## config.mk

```make
export PLATFORM = asap7
export DESIGN_NAME = paralelo_serial_param
export DESIGN_NICKNAME = d
export VERILOG_FILES = /design/src/rtl/paralelo_serial_param.sv
export SDC_FILE = /design/constraint.sdc
export NUM_CORES = 1
export LEC_CHECK = 0
export BUFFER_PORTS_ARGS = -buffer_cell BUFx2_ASAP7_75t_R
export CORE_UTILIZATION = 50
export CORNER = BC
export DETAILED_ROUTE_END_ITERATION = 6
export PLACE_DENSITY = 0.78
export SYNTH_ARGS = -nofsm -noshare
export SYNTH_HDL_FRONTEND = slang
export SYNTH_SLANG_ARGS = --single-unit
```

## constraint.sdc

```tcl
# times in ps, capacitances in fF
create_clock -name clk_32f -period 160 [get_ports clk_32f]
set_input_delay 8 -clock clk_32f [delete_from_list [all_inputs] [get_ports clk_32f]]
set_output_delay 8 -clock clk_32f [all_outputs]
set_load 1 [all_outputs]
```

## src/rtl/paralelo_serial_param.sv

```systemverilog
// Parallel-to-serial transmitter: one WIDTH-bit frame per bit-counter wrap, IDLE preamble after reset.
// Optional even parity bit per frame when PS_PARITY_EN is defined.
module paralelo_serial_param #(
  parameter int             WIDTH     = 8,
  parameter logic [WIDTH-1:0] IDLE_WORD = 8'hBC,
  parameter int             PREAMBLE  = 2,
  parameter int             LSB_FIRST = 0
) (
  input  logic             clk_32f,
  input  logic             reset,
  input  logic [WIDTH-1:0] data_in,
  input  logic             valid_in,
  output logic             ready,
  output logic             active,
  output logic             data_out
);

`ifdef PS_PARITY_EN
  localparam int F = WIDTH + 1;
`else
  localparam int F = WIDTH;
`endif
  localparam int CW = $clog2(F);
  localparam logic [CW-1:0] LAST = CW'(F - 1);
  localparam logic [3:0] PRE = 4'(PREAMBLE);

  typedef enum logic {
    SYNC,
    ACTIVE
  } state_t;

  localparam state_t RST_ST = (PREAMBLE == 0) ? ACTIVE : SYNC;

  state_t         state;
  logic [CW-1:0]  bit_cnt;
  logic [F-2:0]   shreg;
  logic [3:0]     pre_cnt;
  logic           load;
  logic [WIDTH-1:0] word;
  logic [WIDTH-1:0] ord;
  logic [F-1:0]   frame;

  assign load   = (bit_cnt == '0);
  assign active = (state == ACTIVE);
  assign ready  = (state == ACTIVE) && load;

  // ord[WIDTH-1] is always the first bit on the wire
  always_comb begin
    word = IDLE_WORD;
    if (state == ACTIVE && valid_in)
      word = data_in;
    ord = word;
    if (LSB_FIRST != 0)
      for (int i = 0; i < WIDTH; i++)
        ord[i] = word[WIDTH-1-i];
`ifdef PS_PARITY_EN
    frame = {ord, ^word};
`else
    frame = ord;
`endif
  end

  always_ff @(posedge clk_32f or negedge reset) begin
    if (!reset) begin
      state    <= RST_ST;
      bit_cnt  <= '0;
      shreg    <= '0;
      pre_cnt  <= '0;
      data_out <= 1'b0;
    end else begin
      if (load) begin
        data_out <= frame[F-1];
        shreg    <= frame[F-2:0];
        bit_cnt  <= CW'(1);
        if (state == SYNC)
          pre_cnt <= pre_cnt + 4'd1;
      end else begin
        data_out <= shreg[F-2];
        shreg    <= shreg << 1;
        bit_cnt  <= (bit_cnt == LAST) ? '0 : bit_cnt + CW'(1);
      end
      // switch on the last bit of the final preamble word so ready leads the data load
      if (state == SYNC && bit_cnt == LAST && pre_cnt == PRE)
        state <= ACTIVE;
    end
  end

endmodule

```

**Word-level counts from Yosys, hierarchy flattened**

Cells that the tools add are included.

- Bitwise operators: 1
- Multiplexer cells: 5
- $add $sub $neg: 2
- Eq/ne operators: 2
- Reduce and logical (&&, ||, !) cells: 6

Operators with widths:

| operator | number |
|---|---|
| 8-bit 2-to-1 mux | 1 |
| 7-bit 2-to-1 mux | 1 |
| 3-bit 2-to-1 mux | 2 |
| 4-bit by 1-bit adder with 4-bit output, second input constant | 1 |
| 4-bit by 2-bit equality test with 1-bit output, second input constant | 1 |
| 1-bit logical AND | 4 |
| 3-bit by 1-bit adder with 3-bit output, second input constant | 1 |
| 3-bit equality test, second input constant | 1 |
| 3-bit zero test | 1 |
| 2-bit AND reduction | 1 |
| 1-bit 2-to-1 mux | 1 |
| 1-bit NOT | 1 |

- Flip-flop bits (word level): 16
- Bits of input ports: 11
- Output and inout port bits: 3

**Longest topological paths before layout**

Gate-level depths: netlist of the first run.

- Depth in word-level cells: 3
- Gate-level depth with buffers: 4
- Depth with buffers taken out: 3

**Least setup slack after synthesis of the first run**

No wires, ideal clock.

- Kind: flip-flop to flip-flop
- From: reg bit_cnt[0]
- To: reg pre_cnt[3]
- Buffers on the path: 0
- Setup slack: 9.9 ps
- Library setup time: 14.7 ps
- Cell stages (with the launch flop): 4
- Data required time: 145.3 ps
- Arrival time: 135.4 ps
- Path through: DFFASRHQNx1 > NAND3x2 > OR5x1 > XOR2x2

- Word-level cells in the longest chain between the ends: 2

Ends and longest elaborated chain:

| item | RTL line | source |
|---|---|---|
| start: declaration | 35 | `logic [CW-1:0] bit_cnt;` |
| start signal: assignment | 80 | `bit_cnt <= (bit_cnt == LAST) ? '0 : bit_cnt + CW'(1);` |
| 3-bit zero test | 43 | `assign load = (bit_cnt == '0);` |
| 2-bit AND reduction (no line) | -- |  |
| end signal: assignment | 76 | `pre_cnt <= pre_cnt + 4'd1;` |
| end: declaration | 37 | `logic [3:0] pre_cnt;` |

Every way passes these cells.
A chain may end at the register's enable or synchronous reset.

**Final worst setup path of the first run**

- From: reg bit_cnt[1]
- To: out ready

- Word-level cells in the longest chain between the ends: 2

Ends and longest elaborated chain:

| item | RTL line | source |
|---|---|---|
| 3-bit zero test | 43 |  |
| 1-bit logical AND | 45 | `assign ready = (state == ACTIVE) && load;` |
| end: declaration | 13 | `output logic ready,` |

Every way passes these cells.

==> results_dict.tcl, run 1 <==
set metrics [dict create \
    setup_viol 0 \
    wl_m2_um 58 \
    cellPowerDensity_nw_per_um2 14300 \
    die_area_um2 43.7 \
    synth_ff_type "DFFASRHQNx1" \
    max_freq_mhz 6800 \
    clock_path_buffers 2 \
    grt_util_all_layers_pct 5.76 \
    cts_tree "built" \
    via_count 729 \
    syn-cell-area_um2 10.6 \
    required_ps 152 \
    core_um2 19.6 \
    synth_commonest_cells "16 x DFFASRHQNx1, 12 x INVx1, 6 x OA21x2, 6 x OR4x1" \
    die-height_um 6.61 \
    total_power_uw 207 \
    wirelength_um 178 \
    grt_pass1_wl_um 313 \
    fin_crit_sh_pct 92.0 \
    cpPeakStageDelay_ps 45 \
    slew_headroom_pct 84.8 \
    first_pass_iters 2 \
    initial_core_util_pct 54.2 \
    place.gp.congestion 0.476 \
    startpoint_type "register" \
    ios 14 \
    r2r_end "pre_cnt[3]$_DFFE_PN0P_" \
    wl_m4_um 21 \
    status "completed" \
    ys_top_cells_by_area "DFFASRHQNx1 57%, OA21x2 5.8%, OR4x1 5.8%" \
    fp.dieW_um 6.61 \
    synth.most_common_cell "DFFASRHQNx1" \
    worstRegToRegCells 4 \
    p_leak_nw 7.43 \
    rsz0062_at_grt "no" \
    viasPerCell 5.17 \
    num-fill-cells 99 \
    critPathSlowestCell "DFFASRHQNx1" \
    cp.arrival_ps 139 \
    drive_gt1_share_pct 45.0 \
    final_util_pct 74.1 \
    worst_pin_slew_ps 48.7 \
    drc 0 \
    wl_m3_um 92 \
    fin_skew_ps 1.65 \
    maxCapViolations 0 \
    path_buf_inv 1 \
    io_buffers 13 \
    syn_area_per_cell_um2 0.168 \
    grt_max_degree 17 \
    synth_top_area_share_pct 57.1 \
    placed_cells 127 \
    hp-class "input port to asynchronous set/reset pin" \
    period_minus_slack_ps 147 \
    clockRootBuffer "BUFx2" \
    yosysSeqAreaShare_pct 57.1 \
    grt_overflow_total 0 \
    slew_viol_final 0 \
    syn2layout_area_growth_pct 36.8 \
    hold_viol 0 \
    yosys_register_bits 16 \
    setup-tns-final_ps 0 \
    r2r_slack_ps 14 \
    crit_cells 3 \
    highest_layer "M5" \
    cpLargestDelayFamily "simple AND/OR/NAND/NOR gates" \
    final_cells 141 \
    wl_per_cell_um 1.26 \
    drtIter0Drc 9 \
    clock-sinks 16 \
    grt_pass1_vias 745 \
    ys_async_sr_fraction_pct 100 \
    cp_cell_sequence "AND3x2 > AND2x2 > BUFx2" \
    startpoint "bit_cnt[1]$_DFF_PN0_" \
    peakVddDrop_mv 4.54 \
    rows 16 \
    clkTransAtPathRegs_ps 19 \
    yosysWarnings 1 \
    yosysUniqueCellTypes 19 \
    crit_end "ready" \
    ant_nets 0 \
    cp_max_fo 7 \
    whs_ps 2.46 \
    diodes 0 \
    reg2reg_from "bit_cnt[1]$_DFF_PN0_" \
    h-tree-depth 1 \
    nets 122 \
    setup.worst_path.class "register to output pin" \
    yosysTopAreaCell "DFFASRHQNx1" \
    hpwl_um 132 \
    cts_buffers 3 \
    syn-instance-count 63 \
    end_kind "output pin" \
    worstSkewPairLatency_ps 31 \
]
==> worst min path at each step <==
stage,from,endpoint,slack (ps),depth (start not counted)
finish,reset,shreg[1]$_DFF_PN0_,2,3
global route,reset,shreg[2]$_DFF_PN0_,3,3
CTS,reset,shreg[2]$_DFF_PN0_,3,3
detailed placement,reset,shreg[1]$_DFF_PN0_,14,1
global placement,reset,shreg[1]$_DFF_PN0_,14,1
floorplan,reset,active$_DFFE_PN0P_,-9,0
==> power breakdown <==
part / switching [mW] / internal (mW) / total, mW
sequential: 0.00121 / 0.114 / 0.116
combinational: 0.0121 / 0.0113 / 0.0234
clock: 0.0429 / 0.0256 / 0.0685
==> layout by cell type, fill, tap and decap left out, drive strengths merged <==
cell type and instances:
OR5 1, AO21 3, XOR2 3, TIEHI 16, NOR2 2, XNOR2 2, NAND3 1, DFFASRHQN 16
AND4 3, OR4 6, INV 13, AND3 4, AND2 1, BUF 32, OA21 6
==> metal layers <==
layer	GRT usage (%)	vias to the layer above
M2	11.0	383
M1	-	284
M7	0	-
M3	12.6	50
M5	1.91	0
M6	0	0
M4	2.45	12
==> worst register-to-register path, stage by stage, from the launching register on <==
cell,delay (ps)
DFFASRHQNx1,45
BUFx3,19
NAND3x2,9
OR5x1,36
XOR2x2,26
==> through the flow <==
stage,worst slack [ps],instance area (um2)
2_1_floorplan,9.92,11.3
4_1_cts,13.1,14.5
3_5_place_dp,14.0,13.4
3_3_place_gp,16.9,13.4
6_report,12.8,14.5
5_1_grt,9.32,14.5
==> kinds of logic after synthesis <==
group	synth area share (%)
AOI/OAI and AO/OA	8.52
xor gates and xnor gates	7.69
buffers and inverters	6.87
DFF	57.1
other	0.412
and+or+nand+nor	19.4
==> repair_timing <==
| item | 4_1_cts | 5_1_grt |
|---|---|---|
| hold buffers | 8 | 0 |
| resized for setup | 1 | 0 |
| endpoints found under the setup margin | 1 | 0 |
| setup buffers | 3 | 0 |
| hold endpoints to repair | 19 | 0 |
==> sequential cells by signal, indices dropped and copies added, names as in the netlist <==
signal,cells
active,1
bit_cnt,3
data_out,1
pre_cnt,4
shreg,7
==> layout make-up <==
| cell class | instances | area (um2) | area share (%) |
|---|---|---|---|
| clock buffer | 3 | 0.219 | 1.51 |
| inverter | 13 | 0.583 | 4.02 |
| multi-input combinational | 32 | 3.79 | 26.1 |
| sequential | 16 | 6.07 | 41.8 |
| tap | 32 | 0.933 | 6.43 |
| tie | 16 | 0.700 | 4.82 |
| timing repair buffer | 29 | 2.23 | 15.4 |
(Power assumes the default switching activity.)
==> inputs of run 2 (changes only) <==
==> constraint.sdc (replaced) <==
# times in ps, capacitances in fF
create_clock -name clk_32f -period 160 [get_ports clk_32f]
set_input_delay 32 -clock clk_32f [delete_from_list [all_inputs] [get_ports clk_32f]]
set_output_delay 32 -clock clk_32f [all_outputs]
set_load 1 [all_outputs]
==> run 2 against run 1 <==
The run now ends with negative setup slack unresolved; clock skew is 0.56 ps higher; die area unchanged; sequential power barely moved; critical endpoint unchanged; routed wire length up 1.1%; global-route usage grew 0.41 points; final cell count is 4.3% lower.
==> results_dict.tcl, run 2 (synthesis results as in run 1) <==
set metrics [dict create \
    cellPowerDensity_nw_per_um2 16400 \
    core_um2 19.6 \
    violations "negative setup slack" \
    grt_util_all_layers_pct 6.17 \
    startpoint_type "register" \
    rows 16 \
    first_pass_iters 3 \
    die-height_um 6.61 \
    final_cells 135 \
    required_ps 128 \
    place.gp.congestion 0.474 \
    fin_area_um2 14.4 \
    hpwl_um 131 \
    diodes 0 \
    via_count 673 \
    top_regs "shreg x7, pre_cnt x4, bit_cnt x3" \
    h-tree-depth 1 \
    wirelength_um 180 \
    wl_per_cell_um 1.33 \
    placed_cells 127 \
    ios 14 \
    max_freq_mhz 6160 \
    period_minus_slack_ps 162 \
    end_kind "output pin" \
    clock_path_buffers 2 \
    initial_core_util_pct 54.2 \
    fin_crit_sh_pct 101 \
    cts_buffers 3 \
    setup_viol 1 \
    drtIter0Drc 17 \
    cp.arrival_ps 130 \
    worstSkewPairLatency_ps 33 \
    placed_area_um2 13.4 \
    drive_gt1_share_pct 41.7 \
    setup_slack_ps -2.27 \
    fin_skew_ps 2.21 \
    setup.worst_path.class "register to output pin" \
    clock-sinks 16 \
    clkTransAtPathRegs_ps 21 \
    cts_hold_buf 0 \
    grt_overflow_total 0 \
    hold_viol 0 \
    drc 0 \
    peakVddDrop_mv 6.02 \
    io_buffers 13 \
    syn2layout_area_growth_pct 36.0 \
    viasPerCell 4.99 \
    clockRootBuffer "BUFx2" \
    grt_pass1_wl_um 317 \
    largest_register_ffs 7 \
    grt_max_degree 17 \
    slew_headroom_pct 84.7 \
    grt_pass1_vias 695 \
    final_cell_mix "16 x DFFASRHQNx1, 16 x TIEHIx1, 15 x BUFx2" \
    regMostFlops "shreg" \
    p_leak_nw 7.63 \
    pre_cts_ws_ps 7.26 \
    ant_nets 0 \
    nets 115 \
    setup-tns-final_ps -2.27 \
    slew_viol_final 0 \
    cts_tree "built" \
    worst_pin_slew_ps 49.0 \
    final_util_pct 73.7 \
    cp_max_fo 2 \
    status "finished with violations" \
    hp-class "input port to asynchronous set/reset pin" \
    die_area_um2 43.7 \
    num-fill-cells 92 \
    rsz0062_at_grt "yes" \
    maxCapViolations 0 \
    fp.dieW_um 6.61 \
]
## run 2: per-stage QoR
step                hold slack (ps)  power [mW]
global placement               37.8       0.138
global route                  0.367       0.244
CTS                            2.28       0.237
finish                         1.60       0.236
detailed placement             37.9       0.138
floorplan                      15.1       0.128
## run 2: final timing paths
check                                         end  cells after the start  slack [ps]                    from
max reg2reg                pre_cnt[3]$_DFFE_PN0P_                      4          11    bit_cnt[2]$_DFF_PN0_
max in group asynchronous  pre_cnt[3]$_DFFE_PN0P_                      1         147                   reset
min in group clk_32f           shreg[0]$_DFF_PN0_                      2           6              data_in[0]
min reg2reg                pre_cnt[1]$_DFFE_PN0P_                      1          43  pre_cnt[1]$_DFFE_PN0P_
min                            shreg[1]$_DFF_PN0_                      1           2                   reset
max                                         ready                      3          -2    bit_cnt[2]$_DFF_PN0_
## run 2: power by group
group	total (mW)	switching [mW]	internal [mW]	leakage [nW]
clock network	0.101	0.0480	0.0534	0.283
registers	0.115	0.00111	0.114	1.87
logic	0.0196	0.0112	0.00847	5.47
total	0.236	0.0603	0.176	7.63
## run 2: worst max-delay path, cell delays in order, from the launching register on
cell         delay, ps
DFFASRHQNx1         48
AND3x4              26
AND2x4              13
BUFx6f              11
## run 2: per-layer routing
metal / routed length, um / track usage, % / part of all wire [%] / vias up
M5: 9 / 3.82 / 5.0 / 0
M2: 60 / 13.0 / 33 / 347
M3: 89 / 11.0 / 49 / 45
M7: 0 / 0 / 0 / -
M6: 0 / 0 / 0 / 0
M1: - / - / - / 270
M4: 21 / 2.94 / 12 / 11
## run 2: layout make-up
class / count / area [um2] / share of cell area [%]
Tie cell: 16 / 0.700 / 4.85
Sequential cell: 16 / 6.07 / 42.0
Multi-Input combinational cell: 32 / 3.95 / 27.4
Clock buffer: 4 / 0.394 / 2.73
Tap cell: 32 / 0.933 / 6.46
Inverter: 13 / 0.583 / 4.04
Timing Repair Buffer: 22 / 1.81 / 12.5
## run 2: repair_timing
| item | in CTS | in global routing |
|---|---|---|
| pin swaps | 1 | 1 |
| setup buffers | 4 | 0 |
| gates resized for setup | 5 | 0 |
| endpoints found under the hold margin | 0 | 0 |
| setup endpoints to repair | 1 | 1 |
==> inputs of run 3 (changes only) <==
clock period = 150 ps   (was 160 ps; I/O delays follow)
==> run 3 against run 2 <==
The run still ends with negative setup slack unresolved; worst setup slack got worse by 8.2 ps; hold slack improved by 3.2 ps; routed wire length increased by 3.3%; clock power increased by 6%; via count increased by 9.5%; power increased by 6.7%; critical endpoint unchanged; largest cell class unchanged.
==> results_dict.tcl, run 3 (synthesis results as in run 1) <==
set metrics [dict create \
    clock_path_buffers 2 \
    placed_cells 130 \
    rsz0062_at_grt "yes" \
    grt_max_degree 17 \
    final_cells 141 \
    num-fill-cells 85 \
    grt_overflow_total 0 \
    cp_cell_sequence "AND3x4 > AND2x4 > BUFx6f" \
    place.gp.congestion 0.502 \
    cp_max_fo 2 \
    sw_frac_of_total_pct 25.3 \
    hp-class "input port to register" \
    violations "negative setup slack" \
    wl_m3_um 90 \
    power.share.clock_pct 42.6 \
    first_pass_iters 2 \
    startpoint_type "register" \
    hold_viol 0 \
    diodes 0 \
    wl_per_cell_um 1.32 \
    initial_core_util_pct 54.2 \
    max_freq_mhz 6230 \
    worstSkewPairLatency_ps 32 \
    setup.worst_path.class "register to output pin" \
    startpoint "bit_cnt[1]$_DFF_PN0_" \
    worstRegToRegCells 5 \
    total_power_uw 252 \
    grt_util_all_layers_pct 6.04 \
    switchingPower_uw 63.9 \
    p_leak_nw 8.74 \
    cts_buffers 3 \
    required_ps 120 \
    grt_pass1_wl_um 316 \
    nets 121 \
    setup_slack_ps -10.5 \
    path_buf_inv 1 \
    via_count 737 \
    p_int_uw 188 \
    fp.dieW_um 6.61 \
    fin_skew_ps 2.14 \
    viasPerCell 5.23 \
    grt_pass1_vias 722 \
    whs_ps 4.75 \
    cellPowerDensity_nw_per_um2 16600 \
    fin_crit_sh_pct 107 \
    wirelength_um 186 \
    rows 16 \
    hpwl_um 133 \
    cpLargestDelayFamily "flip-flops" \
    maxCapViolations 0 \
    clock-sinks 16 \
    cp.arrival_ps 130 \
    ant_nets 0 \
    final_cell_mix "16 x DFFASRHQNx1, 16 x TIEHIx1, 16 x BUFx2" \
    critPathSlowestCell "DFFASRHQNx1" \
    crit_cells 3 \
    period_minus_slack_ps 160 \
    drtIter0Drc 16 \
    wl_m2_um 69 \
    pre_cts_ws_ps 2.45 \
    hp-start "data_in[0]" \
    syn2layout_area_growth_pct 43.0 \
    top_regs "shreg x7, pre_cnt x4, bit_cnt x3" \
    slew_headroom_pct 83.6 \
    crit_end "ready" \
    drive_gt1_share_pct 45.9 \
    setup_viol 2 \
    slew_viol_final 0 \
    worst_pin_slew_ps 52.5 \
    drc 0 \
    io_buffers 13 \
    largest_register_ffs 7 \
    ios 14 \
    clkTransAtPathRegs_ps 20 \
    regMostFlops "shreg" \
    reg2reg_from "bit_cnt[0]$_DFF_PN0_" \
    status "finished with violations" \
    h-tree-depth 1 \
    seqPwrFrac_pct 48.8 \
    cpPeakStageDelay_ps 49 \
    combPwrFrac_pct 8.6 \
    wl_m4_um 17 \
    cts_tree "built" \
    core_um2 19.6 \
    r2r_slack_ps -0.5 \
    die_area_um2 43.7 \
    clockRootBuffer "BUFx2" \
    peakVddDrop_mv 5.75 \
    r2r_end "pre_cnt[3]$_DFFE_PN0P_" \
    end_kind "output pin" \
    die-height_um 6.61 \
]
run 3: cell count changes in the layout (fill, tap and decap cells not counted):
cell	previous run	this run
BUFx2	15	16
BUFx3	9	11
BUFx6f	1	4
NOR2x1	2	1
NOR2x2	0	1
run 3: metal layers:
layer | global-route usage, % | part of all wire [%] | vias up
M1 | - | - | 281
M2 | 13.1 | 37 | 401
M3 | 11.3 | 48 | 45
M4 | 1.86 | 9.1 | 10
M5 | 3.61 | 4.3 | 0
M6 | 0 | 0 | 0
M7 | 0 | 0 | -
run 3: power by group through the flow:
stage | clock (mW) | combinational, mW | sequential (mW)
after floorplan | 0 | 0.0104 | 0.126
after global placement | 0 | 0.0206 | 0.127
after detailed placement | 0 | 0.0208 | 0.127
after CTS | 0.107 | 0.0208 | 0.123
after global routing | 0.114 | 0.0231 | 0.123
final | 0.107 | 0.0216 | 0.123
run 3: per-stage QoR:
step                setup TNS, ps  utilization [%]  area [um2]
floorplan                       0                -        11.3
global placement                0             70.2        13.8
detailed placement              0             70.2        13.8
CTS                         -14.2             75.1        14.7
global route                -18.7             77.5        15.2
finish                      -10.9             77.5        15.2
run 3: worst min-delay path by stage:
stage	end	slack (ps)	depth (start not counted)
final	shreg[0]$_DFF_PN0_	5	2
after global routing	shreg[0]$_DFF_PN0_	3	2
after CTS	shreg[0]$_DFF_PN0_	1	1
after detailed placement	shreg[0]$_DFF_PN0_	36	1
after global placement	shreg[0]$_DFF_PN0_	36	1
after floorplan	active$_DFFE_PN0P_	13	0
run 3: timing repair:
| action | 4_1_cts | 5_1_grt |
|---|---|---|
| hold buffers | 0 | 1 |
| endpoints found under the hold margin | 0 | 4 |
| endpoints found under the setup margin | 1 | 9 |
| setup buffers | 3 | 3 |
| resized for setup | 7 | 3 |
| pin swaps | 5 | 2 |
run 3: area by class of cell:
class	count	area [um2]	area share (%)
sequential	16	6.07	40.0
multi-input combinational	32	4.01	26.4
tie	16	0.700	4.61
timing repair buffer	28	2.49	16.4
tap	32	0.933	6.15
inverter	13	0.583	3.84
clock buffer	4	0.394	2.59
